<file path="src/rtl/sync_fifo_flagged.sv">
// Single-clock FIFO with occupancy level, almost-full/almost-empty thresholds, sticky overflow/underflow and flush.
// Define FIFO_FWFT_EN for first-word fall-through reads; otherwise read_data is registered on each accepted pop.
module sync_fifo_flagged #(
    parameter int DATA_WIDTH         = 4,
    parameter int ADDRESS_WIDTH      = 5,
    parameter int ALMOST_FULL_LEVEL  = 28,
    parameter int ALMOST_EMPTY_LEVEL = 4
) (
    input  logic                     clk,
    input  logic                     rst_n,
    input  logic                     flush,
    input  logic                     flag_clear,
    input  logic [DATA_WIDTH-1:0]    write_data,
    input  logic                     write_increment,
    output logic                     full,
    output logic                     almost_full,
    output logic                     overflow,
    input  logic                     read_increment,
    output logic [DATA_WIDTH-1:0]    read_data,
    output logic                     empty,
    output logic                     almost_empty,
    output logic                     underflow,
    output logic [ADDRESS_WIDTH:0]   level
);

    localparam int DEPTH = 1 << ADDRESS_WIDTH;
    localparam logic [ADDRESS_WIDTH:0] DEPTH_LEVEL = (ADDRESS_WIDTH+1)'(DEPTH);
    localparam logic [ADDRESS_WIDTH:0] AF_LEVEL    = (ADDRESS_WIDTH+1)'(ALMOST_FULL_LEVEL);
    localparam logic [ADDRESS_WIDTH:0] AE_LEVEL    = (ADDRESS_WIDTH+1)'(ALMOST_EMPTY_LEVEL);

    logic [DATA_WIDTH-1:0]  mem [DEPTH];
    logic [ADDRESS_WIDTH:0] wptr;
    logic [ADDRESS_WIDTH:0] rptr;
    logic                   push_ok;
    logic                   pop_ok;

    // The extra pointer bit makes level a plain modular difference, so full and empty stay distinct.
    assign level        = wptr - rptr;
    assign full         = (level == DEPTH_LEVEL);
    assign empty        = (level == '0);
    assign almost_full  = (level >= AF_LEVEL);
    assign almost_empty = (level <= AE_LEVEL);

    assign push_ok = write_increment && !full;
    assign pop_ok  = read_increment && !empty;

    always_ff @(posedge clk) begin
        if (rst_n && !flush && push_ok) begin
            mem[wptr[ADDRESS_WIDTH-1:0]] <= write_data;
        end
    end

    always_ff @(posedge clk) begin
        if (!rst_n || flush) begin
            wptr <= '0;
            rptr <= '0;
        end else begin
            if (push_ok) wptr <= wptr + 1'b1;
            if (pop_ok)  rptr <= rptr + 1'b1;
        end
    end

    // A violation in the same cycle as flag_clear wins; flush leaves the sticky flags alone.
    always_ff @(posedge clk) begin
        if (!rst_n) begin
            overflow  <= 1'b0;
            underflow <= 1'b0;
        end else if (!flush) begin
            overflow  <= (overflow  && !flag_clear) || (write_increment && full);
            underflow <= (underflow && !flag_clear) || (read_increment && empty);
        end
    end

`ifdef FIFO_FWFT_EN
    assign read_data = mem[rptr[ADDRESS_WIDTH-1:0]];
`else
    always_ff @(posedge clk) begin
        if (!rst_n) begin
            read_data <= '0;
        end else if (!flush && pop_ok) begin
            read_data <= mem[rptr[ADDRESS_WIDTH-1:0]];
        end
    end
`endif

endmodule
</file>
<file path="config.mk">
export PLATFORM = ihp-sg13g2
export DESIGN_NAME = sync_fifo_flagged
export DESIGN_NICKNAME = d
export VERILOG_FILES = /design/src/rtl/sync_fifo_flagged.sv
export SDC_FILE = /design/constraint.sdc
export NUM_CORES = 1
export LEC_CHECK = 0
export BUFFER_PORTS_ARGS = -buffer_cell sg13g2_buf_2
export CAP_MARGIN = 20
export CORE_ASPECT_RATIO = 1.1
export CORE_MARGIN = 20
export CORE_UTILIZATION = 45
export CTS_CLUSTER_SIZE = 7
export DETAILED_ROUTE_END_ITERATION = 10
export GPL_TIMING_DRIVEN = 0
export MAX_ROUTING_LAYER = Metal4
export PLACE_DENSITY = 0.65
export SYNTH_ARGS = -nofsm -noshare
export SYNTH_HDL_FRONTEND = slang
export SYNTH_SLANG_ARGS = --single-unit
</file>
<file path="constraint.sdc">
create_clock -name clk -period 2.2 [get_ports clk]
set_input_delay 0.66 -clock clk [delete_from_list [all_inputs] [get_ports clk]]
set_output_delay 0.66 -clock clk [all_outputs]
set_load 0.1 [all_outputs]
</file>
== Word level (Yosys, flattened, before mapping) ==
Memory sizes are Yosys's and may differ from the RTL's. A register that Yosys moved wholly into a read port is not among the register bits.
Cells that the tools add are included.

* Register bits: 14
* Bits in writable memories: 128
* Output and inout port bits: 16
* Logic and storage cells: 32
* Memories kept: 1

{| class="wikitable"
|+ Memories
! memory !! depth !! bits a word !! rd ports !! clocked after memory_dff !! wr ports !! line !! source
|-
| mem || 32 || 4 || 1 || 1 || 1 || 31 || <nowiki>logic [DATA_WIDTH-1:0] mem [DEPTH];</nowiki>
|}

* $add $sub $neg: 3
* Order comparisons: 2
* Equal/unequal tests: 1
* Muxes and demuxes: 2
* Reduce and logical (&&, ||, !) cells: 19

{| class="wikitable"
|+ Operator list
! operator !! count
|-
| $add 6x1->6 const B || 2
|-
| $logic_and 1x1->1 || 9
|-
| $eq 6x6->1 const B || 1
|-
| $ge 6x5->1 const B || 1
|-
| $le 6x3->1 const B || 1
|-
| $logic_not 1->1 || 6
|-
| $logic_not 6->1 || 1
|-
| $sub 6x6->6 || 1
|-
| $logic_or 1x1->1 || 3
|-
| $mux 1 || 2
|}

== Depth between registers and ports, before layout ==
Gate-level depths: netlist (run 1).

* Depth after elaboration: 7
* Gate-level depth with buffers: 11
* Depth with buffers taken out: 8

== Worst setup path before layout (run 1) ==
No wires, ideal clock.

* Path type: flip-flop to output port
* Start: register wptr[0]
* End: output port almost_full
* Arrival time: 2.522 ns
* Required time: 1.540 ns
* Setup slack: -0.982 ns
* Cell stages (with the launch flop): 10
* Path buffers: 2
* Cell sequence: dfrbpq_1 > buf_16 > nand2b_2 > buf_8 > a221oi_1 > nor3_1 > xnor2_1 > xnor2_1 > nand2_1 > o21ai_1

* Cells in the longest elaborated chain, start to end: 2

{| class="wikitable"
|+ Ends and longest elaborated chain
! element !! line !! source
|-
| start: declaration || 32 || <nowiki>logic [ADDRESS_WIDTH:0] wptr;</nowiki>
|-
| start signal: assignment || 58 || <nowiki>if (push_ok) wptr <= wptr + 1'b1;</nowiki>
|-
| $sub 6x6->6 || 38 || <nowiki>assign level = wptr - rptr;</nowiki>
|-
| net level[3] || 23 || <nowiki>output logic [ADDRESS_WIDTH:0] level</nowiki>
|-
| $ge 6x5->1 || 41 || <nowiki>assign almost_full = (level >= AF_LEVEL);</nowiki>
|-
| end: declaration || 16 || <nowiki>output logic almost_full,</nowiki>
|}

The timed path passes the listed nets, and every way through them passes these cells.

== Worst setup path after layout (run 1) ==
* Start: register rptr[2]
* End: output port almost_empty

* Cells in the longest elaborated chain, start to end: 2

{| class="wikitable"
|+ Ends and longest elaborated chain
! element !! line !! source
|-
| start: declaration || 33 || <nowiki>logic [ADDRESS_WIDTH:0] rptr;</nowiki>
|-
| start signal: assignment || 59 || <nowiki>if (pop_ok) rptr <= rptr + 1'b1;</nowiki>
|-
| $sub 6x6->6 || 38 ||
|-
| $le 6x3->1 || 42 || <nowiki>assign almost_empty = (level <= AE_LEVEL);</nowiki>
|-
| end: declaration || 21 || <nowiki>output logic almost_empty,</nowiki>
|}

Every way passes these cells.

==> flow_metrics.tcl, run 1 <==
set metrics [dict create \
    status "complete, but fails checks" \
    violations "fanout limit, setup timing" \
    hold_class "flop to flop" \
    die-area_mm2 0.0465 \
    p_leak_nw 926 \
    synth_warnings 1 \
    crit_end "almost_empty" \
    area_growth_pct 26.2 \
    ys_seq_elements 146 \
    place_area_mm2 0.0154 \
    syn_avg_cell_area_um2 23.9 \
    dr_total_vias 5219 \
    rows 48 \
    drive_gt1_frac 0.192 \
    rsz0062_at_grt "true" \
    viasPerCell 5.98 \
    synth_area_leaders "dfrbpq_1 (52%), mux2_1 (20%), mux4_1 (10%), nor2_2 (2.5%), buf_8 (1.9%)" \
    grt_start_max_net_pins 17 \
    synth_top_cell_area_share 0.515 \
    num_io_pins 26 \
    drc 0 \
    max_slew_margin 0.814 \
    drt_pass1_iterations 4 \
    crit_path_start_kind "flop" \
    final-hold-violation-count 0 \
    cts_buffers 49 \
    tightest_slew_ns 0.465 \
    rr_worst_depth 13 \
    r2r_slack_ns 0.06 \
    setup_slack_ns -0.280 \
    vdd_drop_max_v 0.00379 \
    grt_pass1_vias 5576 \
    arrival_ns 1.82 \
    htree_levels 5 \
    synth_cells 581 \
    core_mm2 0.0303 \
    finalMaxSlewViolations 0 \
    portBuffers 21 \
    worstReg2RegStart "wptr[1]$_SDFFE_PP0P_" \
    start_util 0.458 \
    period_share 1.13 \
    hpwlAfterDp_um 20700 \
    drt_wl_total_um 27600 \
    clk_latency_ns 0.38 \
    skew_ns 0.0159 \
    die_x_um 207 \
    yosysTopAreaCell "dfrbpq_1" \
    r2r_end "mem[9][3]$_DFFE_PP_" \
    drt_iter0_drc 272 \
    cellPowerDensity_mw_per_mm2 412 \
    fmax_mhz 403 \
    min_period_ns 2.48 \
    routedWlPerCell_um 31.7 \
    clk_pin_slew_ns 0.03 \
    final_common_cell "mux2_1" \
    ant_nets 0 \
    drv_fanout 1 \
    stdcell_area_mm2 0.0175 \
    cts_root_buffer "buf_8" \
    cp_max_fo 5 \
    crit_required_ns 1.54 \
    num-nets-final 871 \
    synth_cell_type_count 37 \
    cts.sinks 146 \
    finalHoldWorstSlack_ns 0.287 \
    place.gp.congestion 0.579 \
    drv_cap 0 \
    critPathKind "flop to output port" \
    grt_usage 0.111 \
    cts_max_path_buffers 3 \
    crit_path_start "rptr[2]$_SDFFE_PP0P_" \
    synth-seq-area-share 0.515 \
    cts_tree "done" \
    final_cell_mix "mux2_1 (150), tiehi (146), dfrbpq_1 (144), buf_1 (79), buf_8 (48)" \
    utilization 0.578 \
    diodes 0 \
    antenna_found_initial 0 \
    synth_area_mm2 0.0139 \
    die-height_um 224 \
    grt_pass1_wl_um 41600 \
    synth_ff_type "dfrbpq_1" \
    tap-cell-count 0 \
    endpoint_kind "output port" \
    setup-violations-final 7 \
    grt-ovfl-total 0 \
]
-- worst max-delay path, cell delays in order (launching register included) --
cell and delay [ns]:
dfrbpq_2 0.19, buf_8 0.08, inv_8 0.03, buf_16 0.07, a221oi_1 0.14, buf_2 0.13, buf_2 0.08, nor3_2 0.04
xnor2_1 0.12, xnor2_1 0.15, buf_1 0.10, a21oi_2 0.06, and3_2 0.17, buf_16 0.10
-- routing by layer --
metal	global-route usage	wire [um]
Metal2	0.200	14500
Metal4	0.00169	1060
Metal3	0.127	12100
Metal5	-	0
-- logic make-up after synthesis --
logic type,Yosys count,synth area share
compound gates,37,0.0294
mux,187,0.298
other cells,1,0.000523
flops,146,0.515
xor+xnor,9,0.00941
buf+inv,62,0.0511
simple gates,139,0.0967
-- state kept, by name, indices dropped and copies added, names as in the netlist --
name       flops
mem          128
rptr           6
wptr           6
read_data      4
overflow       1
underflow      1
-- power by group --
part | switching (mW) | internal [mW] | total, mW
registers | 0.0203 | 3.68 | 3.70
clock network | 0.954 | 2.17 | 3.13
logic | 0.215 | 0.170 | 0.386
total | 1.19 | 6.02 | 7.21
-- metrics by stage --
step	setup WS, ns	power (mW)	std cells	TNS, ns
after floorplan	-0.958	3.99	726	-1.83
after global placement	-0.313	4.06	747	-1.02
after detailed placement	-1.03	4.08	784	-54.11
after CTS	-0.384	7.23	861	-7.65
after global routing	-0.380	7.41	873	-2.65
final	-0.280	7.21	873	-1.32
-- cells in the mapped netlist, types with 6 or more instances --
cell type,n
a21oi_1,13
mux2_1,150
nor3_1,9
inv_1,10
nor4_1,6
nand2_1,17
a221oi_1,6
buf_8,11
dfrbpq_1,146
mux4_1,37
buf_1,27
buf_4,6
nand2b_1,7
nand3_1,9
xnor2_1,6
a21oi_2,6
nor2_2,32
and2_1,10
nor2_1,26
o21ai_1,10
-- cell type report --
cell class | count | area (um^2)
Buffer | 45 | 532
Clock buffer | 49 | 1500
Sequential cell | 146 | 7160
Timing Repair Buffer | 87 | 1000
Inverter | 14 | 118
Multi-Input combinational cell | 372 | 6070
Clock inverter | 14 | 76.2
Fill cell | 1509 | 12800
Tie cell | 146 | 1060
-- worst min path at each step --
stage | from | to | slack (ns) | cells past startpoint
3_3_place_gp | read_data[2]$_SDFFE_PN0P_ | read_data[2]$_SDFFE_PN0P_ | 0.28 | 2
2_1_floorplan | mem[9][0]$_DFFE_PP_ | mem[9][0]$_DFFE_PP_ | 0.30 | 1
6_report | overflow$_SDFFE_PN0N_ | overflow$_SDFFE_PN0N_ | 0.29 | 2
5_1_grt | overflow$_SDFFE_PN0N_ | overflow$_SDFFE_PN0N_ | 0.31 | 2
3_5_place_dp | overflow$_SDFFE_PN0N_ | overflow$_SDFFE_PN0N_ | 0.28 | 2
4_1_cts | overflow$_SDFFE_PN0N_ | overflow$_SDFFE_PN0N_ | 0.29 | 2
-- what timing repair did --
| action | 4_1_cts | 5_1_grt |
|---|---|---|
| endpoints found under the setup margin | 155 | 97 |
| hold buffers | 0 | 0 |
| setup buffers | 15 | 16 |
| resized for setup | 42 | 19 |
| pin swaps | 6 | 10 |
No activity file was read; power rests on OpenSTA's default activity.
==> run 2: changes to the inputs <==
CORE_MARGIN = 17   (was 20)
CORE_UTILIZATION = 55   (was 45)
PLACE_DENSITY = 0.78   (was 0.65)
==> run 2 against run 1 <==
  * The flow still finishes with violations (fanout limit, setup timing)
  * Sequential cell count did not move
  * Fmax is 0.68% higher
  * First-iteration DRC count grew 18%
  * Combinational power up 2%
  * Die area decreased by 20%
  * Worst setup slack gained 0.017 ns
  * Final cell count rose by 0.92%
  * Highest routed layer unchanged
  * Critical path depth down 2
  * Sequential power about the same
==> flow_metrics.tcl, run 2 (synthesized netlist as in run 1, its figures left out) <==
set metrics [dict create \
    status "complete, but fails checks" \
    violations "fanout limit, setup timing" \
    period_share 1.12 \
    largest_register_ffs 128 \
    routedWlPerCell_um 32.1 \
    crit_path_start "wptr[0]$_SDFFE_PP0P_" \
    rows 43 \
    hold_class "flop to flop" \
    stdcell_area_mm2 0.0176 \
    r2r_slack_ns 0.15 \
    max_slew_margin 0.869 \
    finalMaxSlewViolations 0 \
    final_common_cell "mux2_1" \
    cts_root_buffer "buf_8" \
    cts_tree "done" \
    grt_start_max_net_pins 17 \
    grt-ovfl-total 0 \
    crit_end "almost_full" \
    tightest_slew_ns 0.330 \
    hold_start "read_data[3]$_SDFFE_PN0P_" \
    clk_pin_slew_ns 0.03 \
    viasPerCell 6.25 \
    cts_hold_buf 0 \
    portBuffers 21 \
    drc 0 \
    critPathKind "flop to output port" \
    hpwlAfterDp_um 20200 \
    drt_iter0_drc 320 \
    ant_nets 0 \
    fin_setup_tns_ns -1.44 \
    r2r_end "mem[1][0]$_DFFE_PP_" \
    htree_levels 5 \
    p_leak_nw 577 \
    crit_path_start_kind "flop" \
    fmax_mhz 406 \
    grt_pass1_wl_um 42900 \
    crit_required_ns 1.54 \
    num-nets-final 879 \
    skew_ns 0.00927 \
    drt_wl_total_um 28200 \
    final-hold-violation-count 0 \
    start_util 0.567 \
    die-height_um 201 \
    clk_latency_ns 0.37 \
    arrival_ns 1.80 \
    die_x_um 185 \
    rr_worst_depth 12 \
    num_io_pins 26 \
    diodes 0 \
    rsz0062_at_grt "true" \
    drt_pass1_iterations 5 \
    area_growth_pct 26.9 \
    place.gp.congestion 0.553 \
    cts_buffers 49 \
    core_mm2 0.0245 \
    setup-violations-final 7 \
    place_area_mm2 0.0154 \
    tap-cell-count 0 \
    cellPowerDensity_mw_per_mm2 411 \
    vdd_drop_max_v 0.00283 \
    cp_max_fo 5 \
    dr_total_vias 5506 \
    setup_slack_ns -0.263 \
    cts_max_path_buffers 3 \
    final_cell_mix "mux2_1 (150), tiehi (146), dfrbpq_1 (142), buf_1 (81), buf_8 (48)" \
    worstReg2RegStart "rptr[0]$_SDFFE_PP0P_" \
    antenna_found_initial 0 \
    grt_usage 0.144 \
    drive_gt1_frac 0.201 \
    drv_fanout 1 \
    drv_cap 0 \
    fill_cells 962 \
    min_period_ns 2.46 \
    cts.sinks 146 \
    grt_pass1_vias 5827 \
    endpoint_kind "output port" \
    die-area_mm2 0.0372 \
]
-- run 2: cell count changes in the layout (fill, tap and decap cells not counted), sizes merged --
cell	change
buf	+8
-- run 2: how the worst min path moves through the flow --
stage / to / slack, ns / depth (start not counted)
final: read_data[3]$_SDFFE_PN0P_ / 0.29 / 2
after global routing: read_data[3]$_SDFFE_PN0P_ / 0.31 / 2
after CTS: read_data[3]$_SDFFE_PN0P_ / 0.29 / 2
after detailed placement: read_data[0]$_SDFFE_PN0P_ / 0.28 / 2
after global placement: read_data[0]$_SDFFE_PN0P_ / 0.28 / 2
after floorplan: mem[9][0]$_DFFE_PP_ / 0.30 / 1
-- run 2: metal layers --
metal,track usage,wire length (um),vias to the layer above
Metal1,-,-,2688
Metal3,0.156,11800,220
Metal2,0.262,14700,2598
Metal4,0.0105,1720,0
Metal5,-,0,-
-- run 2: area by class of cell --
class	count	area, um^2	area share
inverters	14	111	0.00628
clock inverters	14	76.2	0.00433
tie cells	146	1060	0.0602
clock buffers	49	1500	0.0854
plain buffers	42	470	0.0267
multi-input cells	372	6070	0.345
repair buffers	98	1160	0.0660
flip-flops and latches	146	7160	0.407
-- run 2: per-stage QoR --
step	instances	worst slack (ns)	hold slack [ns]	utilization	power, mW
after global placement	747	-0.313	0.277	0.618	4.06
after detailed placement	784	-0.978	0.284	0.629	4.08
after floorplan	726	-0.958	0.299	-	3.99
after CTS	874	-0.369	0.294	0.716	7.22
final	881	-0.263	0.293	0.719	7.24
after global routing	881	-0.381	0.309	0.719	7.40
-- run 2: power breakdown --
part,switching (mW),internal (mW),total (mW)
combinational,0.220,0.172,0.392
sequential,0.0206,3.68,3.70
clock,0.976,2.17,3.15
total,1.22,6.02,7.24
-- run 2: timing repair --
item                                    in CTS  in global routing
pin swaps                                   11                 13
endpoints found under the setup margin     155                101
setup buffers                               31                 14
gates resized for setup                     54                 21
-- run 2: worst max-delay path, stage by stage (launching register included) --
cell      delay, ns
dfrbpq_2       0.20
nand2b_2       0.13
a221oi_1       0.14
buf_2          0.12
buf_1          0.08
nor4_2         0.05
or3_1          0.18
xnor2_1        0.14
buf_8          0.12
buf_16         0.07
o21ai_1        0.06
buf_8          0.15
==> run 3: changes to the inputs <==
CORE_UTILIZATION = 60   (was 55)
PLACE_DENSITY = 0.8   (was 0.78)
clock period = 3.02 ns   (was 2.2 ns; I/O delays follow)
==> run 3 against run 2 <==
  * The run ends with fanout limit unresolved
  * Sequential cell count is the same
  * Hold slack lost 0.010 ns
  * Combinational power shrank 31%
  * Global-route usage grew 0.45 points
  * Sequential share of layout area grew 1.0 points
  * Sequential power shrank 27%
  * Final cell count shrank 3.3%
  * Die area shrank 6.9%
  * Critical path type unchanged
==> flow_metrics.tcl, run 3 (synthesized netlist as in run 1, its figures left out) <==
set metrics [dict create \
    status "complete, but fails checks" \
    violations "fanout limit" \
    p_switching_mw 0.866 \
    max_slew_margin 0.797 \
    tap-cell-count 0 \
    hold_start "read_data[3]$_SDFFE_PN0P_" \
    start_util 0.620 \
    routedWlPerCell_um 31.7 \
    drv_fanout 1 \
    largest_register_ffs 128 \
    cts.sinks 146 \
    final-hold-violation-count 0 \
    cts_hold_buf 0 \
    cts_tree "done" \
    crit_required_ns 2.11 \
    p_leak_nw 469 \
    htree_levels 5 \
    combPwrFrac 0.051 \
    finalMaxSlewViolations 0 \
    crit_path_start_kind "flop" \
    p_sw_frac 0.165 \
    place.gp.congestion 0.557 \
    period_share 0.987 \
    r2r_end "mem[27][3]$_DFFE_PP_" \
    worstReg2RegStart "wptr[1]$_SDFFE_PP0P_" \
    die-area_mm2 0.0346 \
    cp_max_fo 8 \
    cellPowerDensity_mw_per_mm2 305 \
    clk_latency_ns 0.37 \
    viasPerCell 6.27 \
    die_x_um 179 \
    tightest_slew_ns 0.508 \
    num-nets-final 850 \
    die-height_um 194 \
    num_io_pins 26 \
    diodes 0 \
    p_clk_frac 0.435 \
    hold_depth 2 \
    grt_start_max_net_pins 17 \
    grt_pass1_vias 5555 \
    hold_class "flop to flop" \
    final_cell_mix "mux2_1 (150), dfrbpq_1 (146), tiehi (146), buf_1 (61), buf_8 (49)" \
    final_common_cell "mux2_1" \
    dr_total_vias 5343 \
    critPathKind "flop to output port" \
    portBuffers 21 \
    hpwlAfterDp_um 19800 \
    whs_endpoint "read_data[3]$_SDFFE_PN0P_" \
    fin_setup_tns_ns 0 \
    p_int_mw 4.38 \
    min_period_ns 2.98 \
    rr_worst_depth 12 \
    finalHoldWorstSlack_ns 0.282 \
    grt_usage 0.148 \
    core_mm2 0.0224 \
    skew_ns 0.00922 \
    ant_nets 0 \
    p_seq_frac 0.513 \
    clk_pin_slew_ns 0.03 \
    antenna_found_initial 0 \
    area_growth_pct 23.7 \
    endpoint_kind "output port" \
    grt-ovfl-total 0 \
    drc 0 \
    fmax_mhz 335 \
    drt_iter0_drc 335 \
    drt_wl_total_um 27000 \
    cts_buffers 49 \
    vdd_drop_max_v 0.00267 \
    drv_cap 0 \
    rows 41 \
    cts_max_path_buffers 3 \
    drt_pass1_iterations 4 \
    arrival_ns 2.07 \
    drive_gt1_frac 0.182 \
    grt_pass1_wl_um 41000 \
    cts_root_buffer "buf_8" \
    setup-violations-final 0 \
    r2r_slack_ns 0.53 \
]
[run 3: cell types whose count changed in the layout (fill, tap and decap cells not counted), sizes merged]
cell  previous run  this run
buf            189       160
[run 3: final cells by class]
class / instances / area [um^2]
buffer: 48 / 615
clock buffer: 49 / 1500
clock inverter: 14 / 76.2
fill: 816 / 5220
inverter: 14 / 94.3
multi-input combinational: 372 / 6030
sequential: 146 / 7150
tie: 146 / 1060
timing repair buffer: 63 / 635
[run 3: layer usage]
layer | wire, um | part of all wire | global-route usage | vias to the layer above
Metal2 | 14000 | 0.52 | 0.274 | 2476
Metal1 | - | - | - | 2637
Metal3 | 11300 | 0.42 | 0.160 | 230
Metal4 | 1660 | 0.061 | 0.00726 | 0
Metal5 | 0 | 0 | - | -
[run 3: power groups by stage]
stage | combinational [mW] | clock (mW) | sequential (mW)
finish | 0.270 | 2.28 | 2.69
global route | 0.288 | 2.38 | 2.69
CTS | 0.262 | 2.29 | 2.69
detailed placement | 0.256 | 0 | 2.71
global placement | 0.242 | 0 | 2.71
floorplan | 0.184 | 0 | 2.72
[run 3: worst max-delay path by stage]
stage                                    start            to  slack, ns  cells past startpoint
final                     rptr[0]$_SDFFE_PP0P_          full       0.04                     14
after global routing      rptr[0]$_SDFFE_PP0P_          full      -0.05                     14
after CTS                 rptr[0]$_SDFFE_PP0P_          full       0.01                     13
after detailed placement  rptr[1]$_SDFFE_PP0P_   almost_full      -0.33                     13
after global placement    wptr[0]$_SDFFE_PP0P_  almost_empty       0.32                     11
after floorplan           wptr[0]$_SDFFE_PP0P_   almost_full      -0.41                      9
[run 3: repair_timing]
action / 4_1_cts / 5_1_grt
setup buffers: 4 / 1
endpoints found under the setup margin: 7 / 6
pin swaps: 3 / 2
resized for setup: 18 / 8
[run 3: through the flow]
stage / instances / worst slack [ns] / power (mW) / utilization / instance area [um^2]
after detailed placement: 784 / -0.334 / 2.97 / 0.687 / 15400
final: 852 / 0.0393 / 5.24 / 0.767 / 17200
after global placement: 747 / 0.318 / 2.95 / 0.675 / 15100
after floorplan: 726 / -0.408 / 2.90 / - / 14900
after global routing: 852 / -0.0469 / 5.37 / 0.767 / 17200
after CTS: 851 / 0.0107 / 5.25 / 0.764 / 17100
[run 3: worst max-delay path: stages (launching register included)]
cell	delay (ns)
dfrbpq_1	0.19
buf_8	0.09
buf_16	0.08
nand2b_2	0.05
buf_8	0.09
a221oi_1	0.16
buf_2	0.14
nor4_2	0.04
or3_1	0.18
buf_8	0.09
xnor2_1	0.13
buf_8	0.12
buf_8	0.09
nor2_1	0.11
buf_8	0.14
